==> src/rtl/pea_pkg.sv <==
// Shared types and defaults for the PE array and its configuration sequencer.
package pea_pkg;

    localparam int unsigned N_CFG_BITS_PE            = 16;
    localparam int unsigned CFG_DRAIN_CYCLES_DEFAULT = 4;

    localparam logic [N_CFG_BITS_PE-1:0] CTRL_NOP = '0;

    typedef enum logic [1:0] {
        StIdle,
        StHold,
        StSwap,
        StDone
    } cfg_seq_state_t;

endpackage

==> src/rtl/cfg_shadow_bank.sv <==
// Shadow/active register bank: single write port into the shadow set and a
// bulk copy of the whole shadow set into the active set.
module cfg_shadow_bank #(
    parameter int unsigned       Width  = 32,
    parameter int unsigned       Depth  = 16,
    parameter logic [Width-1:0]  RstVal = '0,
    localparam int unsigned      IdxW   = (Depth > 1) ? $clog2(Depth) : 1
) (
    input  logic                          clk_i,
    input  logic                          rst_n_i,
    input  logic                          wr_en_i,
    input  logic [IdxW-1:0]               wr_idx_i,
    input  logic [Width-1:0]              wr_data_i,
    input  logic                          copy_i,
    output logic [Depth-1:0][Width-1:0]   active_o
);

    logic [Depth-1:0][Width-1:0] shadow_q;
    logic [Depth-1:0][Width-1:0] active_q;

    // The caller guarantees wr_idx_i < Depth whenever wr_en_i is high.
    always_ff @(posedge clk_i or negedge rst_n_i) begin
        if (!rst_n_i) begin
            shadow_q <= {Depth{RstVal}};
            active_q <= {Depth{RstVal}};
        end else begin
            if (wr_en_i) begin
                shadow_q[wr_idx_i] <= wr_data_i;
            end
            if (copy_i) begin
                active_q <= shadow_q;
            end
        end
    end

    assign active_o = active_q;

endmodule

==> src/rtl/s_pea_cfg_seq.sv <==
// Configuration sequencer: buffers host writes in shadow registers and swaps
// them into the active PE configuration once the array has drained.
module s_pea_cfg_seq #(
    parameter int unsigned N_PE          = 16,
    parameter int unsigned N_CFG_BITS_PE = pea_pkg::N_CFG_BITS_PE,
    parameter int unsigned N_BITS        = 32,
    parameter int unsigned DRAIN_CYCLES  = pea_pkg::CFG_DRAIN_CYCLES_DEFAULT
) (
    input  logic                                  clk_i,
    input  logic                                  rst_n_i,
    input  logic                                  cfg_req_i,
    output logic                                  cfg_gnt_o,
    input  logic [$clog2(N_PE):0]                 cfg_addr_i,
    input  logic [N_BITS-1:0]                     cfg_wdata_i,
    input  logic                                  cfg_commit_i,
    output logic                                  cfg_busy_o,
    output logic                                  cfg_done_o,
    output logic                                  cfg_err_o,
    input  logic                                  pea_ready_i,
    input  logic [N_PE-1:0]                       pe_valid_i,
    output logic                                  pea_hold_o,
    output logic [N_PE-1:0][N_CFG_BITS_PE-1:0]    ctrl_pe_o,
    output logic [N_PE-1:0][N_BITS-1:0]           reg_const_o
);

    import pea_pkg::*;

    localparam int unsigned IDX_W = $clog2(N_PE);
    localparam int unsigned CNT_W = ($clog2(DRAIN_CYCLES + 1) > 0) ? $clog2(DRAIN_CYCLES + 1) : 1;

    cfg_seq_state_t   state_q, state_d;
    logic [CNT_W-1:0] cnt_q, cnt_d;
    logic             dirty_q, dirty_d;
    logic             err_q, err_d;

    logic [IDX_W-1:0] wr_idx;
    logic             idx_ok;
    logic             wr_fire;
    logic             wr_ok;
    logic             ctrl_we;
    logic             const_we;
    logic             swap;

    assign wr_idx   = cfg_addr_i[IDX_W-1:0];
    assign idx_ok   = (32'(wr_idx) < N_PE);
    assign wr_fire  = (state_q == StIdle) && cfg_req_i;
    assign wr_ok    = wr_fire && idx_ok;
    assign ctrl_we  = wr_ok && !cfg_addr_i[IDX_W];
    assign const_we = wr_ok && cfg_addr_i[IDX_W];
    assign swap     = (state_q == StSwap);

    always_ff @(posedge clk_i or negedge rst_n_i) begin
        if (!rst_n_i) begin
            state_q <= StIdle;
            cnt_q   <= '0;
            dirty_q <= 1'b0;
            err_q   <= 1'b0;
        end else begin
            state_q <= state_d;
            cnt_q   <= cnt_d;
            dirty_q <= dirty_d;
            err_q   <= err_d;
        end
    end

    always_comb begin
        state_d = state_q;
        cnt_d   = cnt_q;
        dirty_d = dirty_q;
        err_d   = err_q;
        unique case (state_q)
            StIdle: begin
                if (wr_ok) begin
                    dirty_d = 1'b1;
                end
                if (wr_fire && !idx_ok) begin
                    err_d = 1'b1;
                end
                // A write in the commit cycle is part of this commit.
                if (cfg_commit_i) begin
                    if (dirty_q || wr_ok) begin
                        state_d = StHold;
                        cnt_d   = CNT_W'(DRAIN_CYCLES);
                    end else begin
                        state_d = StDone;
                    end
                end
            end
            StHold: begin
                if (pea_ready_i && (cnt_q != '0)) begin
                    cnt_d = cnt_q - CNT_W'(1);
                end
                // Leave as soon as the last required advance happens, so HOLD
                // spans exactly DRAIN_CYCLES advancing cycles when nothing is in flight.
                if ((cnt_d == '0) && (pe_valid_i == '0)) begin
                    state_d = StSwap;
                end
            end
            StSwap: begin
                dirty_d = 1'b0;
                err_d   = 1'b0;
                state_d = StDone;
            end
            StDone: begin
                state_d = StIdle;
            end
            default: begin
                state_d = StIdle;
            end
        endcase
    end

    assign cfg_gnt_o  = wr_fire;
    assign cfg_busy_o = (state_q != StIdle);
    assign cfg_done_o = (state_q == StDone);
    assign cfg_err_o  = err_q;
    assign pea_hold_o = (state_q == StHold) || (state_q == StSwap);

    cfg_shadow_bank #(
        .Width  (N_CFG_BITS_PE),
        .Depth  (N_PE),
        .RstVal (N_CFG_BITS_PE'(CTRL_NOP))
    ) u_ctrl_bank (
        .clk_i     (clk_i),
        .rst_n_i   (rst_n_i),
        .wr_en_i   (ctrl_we),
        .wr_idx_i  (wr_idx),
        .wr_data_i (N_CFG_BITS_PE'(cfg_wdata_i)),
        .copy_i    (swap),
        .active_o  (ctrl_pe_o)
    );

    cfg_shadow_bank #(
        .Width  (N_BITS),
        .Depth  (N_PE),
        .RstVal ('0)
    ) u_const_bank (
        .clk_i     (clk_i),
        .rst_n_i   (rst_n_i),
        .wr_en_i   (const_we),
        .wr_idx_i  (wr_idx),
        .wr_data_i (cfg_wdata_i),
        .copy_i    (swap),
        .active_o  (reg_const_o)
    );

endmodule
==> config.mk <==
export PLATFORM = asap7
export DESIGN_NAME = s_pea_cfg_seq
export DESIGN_NICKNAME = d
export VERILOG_FILES = /design/src/rtl/pea_pkg.sv /design/src/rtl/cfg_shadow_bank.sv /design/src/rtl/s_pea_cfg_seq.sv
export SDC_FILE = /design/constraint.sdc
export NUM_CORES = 2
export LEC_CHECK = 0
export ABC_CLOCK_PERIOD_IN_PS = 280
export CAP_MARGIN = 15
export CORE_MARGIN = 1
export CORE_UTILIZATION = 35
export CORNER = TC
export DETAILED_ROUTE_END_ITERATION = 10
export DONT_BUFFER_PORTS = 1
export PLACE_DENSITY_LB_ADDON = 0.08
export SLEW_MARGIN = 20
export SYNTH_ARGS = -nofsm -noshare
export SYNTH_HDL_FRONTEND = slang
export SYNTH_SLANG_ARGS = --single-unit
==> constraint.sdc <==
# times in ps, capacitances in fF
create_clock -name clk_i -period 280 [get_ports clk_i]
set_input_delay 28 -clock clk_i [delete_from_list [all_inputs] [get_ports clk_i]]
set_output_delay 28 -clock clk_i [all_outputs]
set_load 1 [all_outputs]
# After elaboration in Yosys (flattened, before gate mapping)
# Index checks and enable logic that the tools add are counted.
[word_totals] inputBits=58 register_bits=1542 output_inout_bits=773 wordCells=113
[classes] n_addsub=1 eq_ne=7 reduce_logical=19 magnitude_cmp=2 muxes=17
[op_table] op="bitwise mux 512 bit" n=1
[op_table] op="bitwise mux 256 bit" n=1
[op_table] op="demux 32 bit (select 4 bit)" n=1
[op_table] op="demux 16 bit (select 4 bit)" n=1
[op_table] op="2-to-1 mux 32 bit" n=1
[op_table] op="logical NOT 16 bit" n=1
[op_table] op="2-to-1 mux 16 bit" n=1
[op_table] op="2-to-1 mux 3 bit" n=4
[op_table] op="case mux 2 bit (4 select lines)" n=1
[op_table] op="logical AND 1 bit" n=6
[op_table] op="2-to-1 mux 2 bit" n=3
[op_table] op="inequality test 2 bit, second input constant" n=3
[op_table] op="case mux 3 bit (2 select lines)" n=1
[op_table] op="nonzero test 2 bit" n=3
[op_table] op="< comparator 4 x 5 -> 1 bit, second input constant" n=1
[op_table] op="== test 2 bit, second input constant" n=2
[op_table] op="greater-or-equal comparator 4 x 1 -> 1 bit, second input constant" n=1
[op_table] op="AND reduction 2 bit" n=2
[op_table] op="logical NOT 3 bit" n=1
[op_table] op="AND reduction 3 bit" n=1
[op_table] op="nonzero test 3 bit" n=1
[op_table] op="subtractor 3 x 1 -> 3 bit, second input constant" n=1
[op_table] op="== test 2 x 1 -> 1 bit, second input constant" n=1
[op_table] op="logical NOT 2 bit" n=1
[op_table] op="5 further kinds" n=6

# Logic depth before layout (Yosys ltp)
[logic_depth] word_depth=8 mapped_depth=8 mapped_depth_nobuf=5

# Cells and area by module
# Synthesis repeated with hierarchy kept, for this count alone.
[hier_totals] cells_unflattened=5873 area_unflattened_um2=956.463
[by_module_without_submodules] module="cfg_shadow_bank at u_const_bank" area_per_inst_um2=633.472 cells_per_inst=3869 seq_area_each_um2=388.178 n_inst=1
[by_module_without_submodules] module="cfg_shadow_bank at u_ctrl_bank" area_per_inst_um2=316.240 cells_per_inst=1948 seq_area_each_um2=194.089 n_inst=1
[by_module_without_submodules] module="s_pea_cfg_seq" area_per_inst_um2=6.751 cells_per_inst=56 seq_area_each_um2=2.274 n_inst=1

# Worst setup path after synthesis
# Ideal clock, no wire load.
[synth_timing] path_type="flip-flop to flip-flop" from="register state_q[1]" to="register u_const_bank.active_q, in the netlist u_const_bank.active_o[160]" required_ps=261.2 path_buffers=5 period_less_slack_ps=282.1 setup_ps=18.8 path_stages_with_launch=9 t_arrival_ps=263.3 setup_slack_ps=-2.1 cell_sequence="DFFASRHQNx1 BUFx6f INVx1 AND2x2 BUFx3 BUFx2 BUFx3 BUFx3 OA21x2"
[synth_via] elab_chain_len=1
[synth_rtl] element="from (decl)" line_no="s_pea_cfg_seq.sv:31" rtl="cfg_seq_state_t state_q, state_d;"
[synth_rtl] element="from (signal assigned)" line_no="s_pea_cfg_seq.sv:54" rtl="state_q <= StIdle;"
[synth_rtl] element="from (signal assigned)" line_no="s_pea_cfg_seq.sv:59" rtl="state_q <= state_d;"
[synth_rtl] element="== test 2 bit" line_no="s_pea_cfg_seq.sv:50" rtl="assign swap = (state_q == StSwap);"
[synth_rtl] element="to (signal assigned)" line_no="cfg_shadow_bank.sv:25" rtl="active_q <= {Depth{RstVal}};"
[synth_rtl] element="to (signal assigned)" line_no="cfg_shadow_bank.sv:31" rtl="active_q <= shadow_q;"
[synth_rtl] element="to (decl)" line_no="cfg_shadow_bank.sv:19" rtl="logic [Depth-1:0][Width-1:0] active_q;"
# No other way between the ends.
# A chain may end at the register's enable or synchronous reset.

# Worst setup path in the final report
[layout_timing] from="register state_q[1]" to="register u_const_bank.active_q, in the netlist u_const_bank.active_o[53]"
# Same word-level chain as after synthesis.

==> summary.md <==
| Metric | Value |
|---|---|
| Syn avg cell area | 0.1558 um^2 |
| Die area | 2956 um^2 |
| Maximum fanout along the worst path | 16 |
| Core area | 2727 um^2 |
| Synth async-reset ratio | 1.000 |
| GRT overflow | 0 |
| Slew Limit Fails | 0 |
| Slew of the pin with the lowest slew margin | 260.0 ps |
| WL M3 | 13420 um |
| Worst r2r dst | u_const_bank.active_o[53] |
| Multi-input gate area | 297.6 um^2 |
| Die W | 54.37 um |
| Detailed-route via count | 64380 |
| Slew headroom | 0.1875 |
| Worst-skew pair later-pin latency | 113 ps |
| CP peak stage delay | 61 ps |
| Register area | 584.5 um^2 |
| ANT cells | 0 |
| Top FF cell, synth | DFFASRHQNx1 |
| Final antenna-violating net count | 0 |
| Worst path required time | 363 ps |
| Reg clk slew, reported paths | 19 ps |
| CTS tree | done |
| Leakage | 903.7 nW |
| First DRT Iteration DRCs | 1485 |
| Final hold viol count | 0 |
| Boundary Pins | 831 |
| Skew final | 14.70 ps |
| CP startpoint | state_q[1] |
| # DRC | 0 |
| Worst Hold Class | primary input to async pin |
| GPL Wtd Cong | 0.5602 |
| CTS sink count | 1542 |
| Global-route wire length before repair | 38710 um |
| Share of cells above drive strength 1 | 0.2356 |
| Final setup violation count | 1368 |
| Pwr dens | 22730 nW/um^2 |
| Cell taking the most area after synthesis | DFFASRHQNx1 |
| CP Capture Point | u_const_bank.active_o[53] |
| 1st-pass router iterations | 4 |
| M2 wire length | 11340 um |
| CTS H-tree depth | 3 |
| Critical-path cell list | BUFx3 > INVx2 > AND2x6 > BUFx12f > BUFx16f > BUFx6f > BUFx12f > NAND2x1 > OA21x2 |
| Final net count | 8025 |
| RSZ-0062 raised after global routing | yes |
| FF-to-FF path depth | 9 |
| R2R setup slack | -44 ps |
| WL M4 | 3536 um |
| Clock Tree Buf Depth | 3 |
| Status | finished with violations |
| Vias in the first global route | 51690 |
| Area of the mapped netlist | 960.0 um^2 |
| Crit end category | register |
| Seq/Total Area, Yosys | 0.6089 |
| Hold Slack | 1.070 ps |
| Synth Warn # | 1 |
| Root buf cell | BUFx16f |
| Port Buffers | 0 |
| Critical Path Source Type | register |
| Detailed placer's ending HPWL | 17320 um |
| Filler Cell Count | 13400 |
| Vias per cell | 7.468 |
| Wire length per cell | 3.366 um |
| Violated checks | setup timing |
| Seq cells post-synth | 1542 |
| Largest net degree at the start of global routing | 217 |
| Mapped Cells | 6162 |
| Worst path slowest cell | DFFASRHQNx1 |
| Fmax | 3.089 GHz |
| Share of the synthesized area in the top cell type | 0.6089 |
| VDD IR-drop max | 9298 uV |
| Max Cap Violations | 0 |
| Final period util | 1.156 |
| Critical path arrival | 407 ps |
| Site row count | 193 |
| Die height | 54.37 um |
| Synth area leaders | DFFASRHQNx1 (61%), OA21x2 (11%), NAND2x1 (6.0%) |
| Area delta synth->final | 19.94% |
| Distinct cells, synth | 36 |
| Crit-path most repeated cell | BUFx12f |
| Critical R2R Launch | state_q[1] |
| Commonest non-fill, non-tap cells in the layout | DFFASRHQNx1 (1542), TIEHIx1 (1542), INVx1 (1002) |
| Overall Power | 26.17 mW |
| All-Layer GR Usage | 0.1102 |
| Crit Path Class | register to register |
| Drt total wl | 29010 um |
| Min Tclk post-route | 323.7 ps |
| Total CTS buffers | 89 |
| Initial core utilization | 0.3521 |
| Final worst slack | -43.73 ps |
[synth_stat cells (2+ instances only)]
cell type,number
DFFASRHQNx1,1542
INVx1,1004
OA21x2,993
NAND2x1,655
AO21x1,517
NOR2x1,426
OR3x1,358
BUFx2,289
BUFx3,129
AND3x1,101
AOI21x1,32
AO21x2,30
BUFx6f,27
AND2x2,9
AND4x1,7
BUFx4f,7
OR4x1,5
OR5x1,5
AND5x1,4
AND5x2,3
OA211x2,3
NAND2x2,2
[cell families (layout without fill, tap and decap cells)]
| group | after synthesis | after routing | share of synthesized area |
|---|---|---|---|
| AND/OR/NAND/NOR | 1580 | 1581 | 0.1455 |
| AO/OA/AOI/OAI | 1579 | 1579 | 0.1607 |
| flip-flops | 1542 | 1542 | 0.6089 |
| buffers and inverters | 1459 | 1795 | 0.08488 |
| other | 2 | 1543 | 0.00009112 |
[registers in the layout, summed over array words and instances, names as in the netlist]
name,cells
u_ctrl_bank.shadow_q,256
u_const_bank.active_o,512
cnt_q,3
u_ctrl_bank.active_o,256
dirty_q,1
state_q,2
u_const_bank.shadow_q,512
[worst min path at each step]
stage                 start                          to  slack (ps)
floorplan           rst_n_i                    cnt_q[0]           7
global placement    rst_n_i  u_const_bank.shadow_q[296]          11
detailed placement  rst_n_i  u_const_bank.active_o[296]          10
CTS                 rst_n_i  u_const_bank.shadow_q[233]        -124
global route        rst_n_i    u_ctrl_bank.active_o[21]           1
finish              rst_n_i    u_ctrl_bank.active_o[21]           1
[per-layer routing]
metal  share of wire  global-route usage  up-vias
M1                 -                   -    21270
M7          0.000034                   0        -
M3              0.46              0.2117     4079
M2              0.39              0.2709    38370
M5             0.024             0.01687       16
M4              0.12             0.04553      637
M6           0.00083           0.0002689        2
[area by class of cell]
cell class	instances	share of cell area
sequential	1542	0.5077
multi-input combinational	3160	0.2585
timing repair buffer	626	0.07932
tie	1543	0.05862
clock buffer	135	0.03914
inverter	1005	0.03830
tap	581	0.01471
clock inverter	29	0.003736
[what timing repair did]
item | 4_1_cts | 5_1_grt
endpoints found under the hold margin | 1200 | 317
pin swaps | 15 | 20
gates cloned | 37 | 47
hold buffers | 173 | 32
setup endpoints to repair | 1156 | 2085
setup buffers | 19 | 39
[stage by stage]
stage / setup WS (ps) / std cells / area [um^2] / utilization / TNS (ps)
after floorplan: -1.723 / 7703 / 1027 / - / -1036
after global placement: -112.3 / 8099 / 1045 / 0.3833 / -43433
after detailed placement: -108.4 / 8099 / 1045 / 0.3833 / -48150
after CTS: -28.85 / 8492 / 1125 / 0.4126 / -15610
after global routing: -46.87 / 8621 / 1151 / 0.4223 / -35079
final: -43.73 / 8621 / 1151 / 0.4223 / -22653
[worst max-delay path, delay by kind of cell (launching register included)]
family                 cells  cell delay, ps
DFF                        1              61
and+or+nand+nor            2              48
AOI/OAI and AO/OA          1              24
buffers and inverters      6             133
[power breakdown]
part           total (mW)  internal (mW)  switching [mW]  leakage (nW)
clock                6.09           3.63            2.46          75.9
combinational        8.50           4.01            4.49           534
sequential           11.6           10.3            1.26           294
No activity file was read; power rests on OpenSTA's default activity.
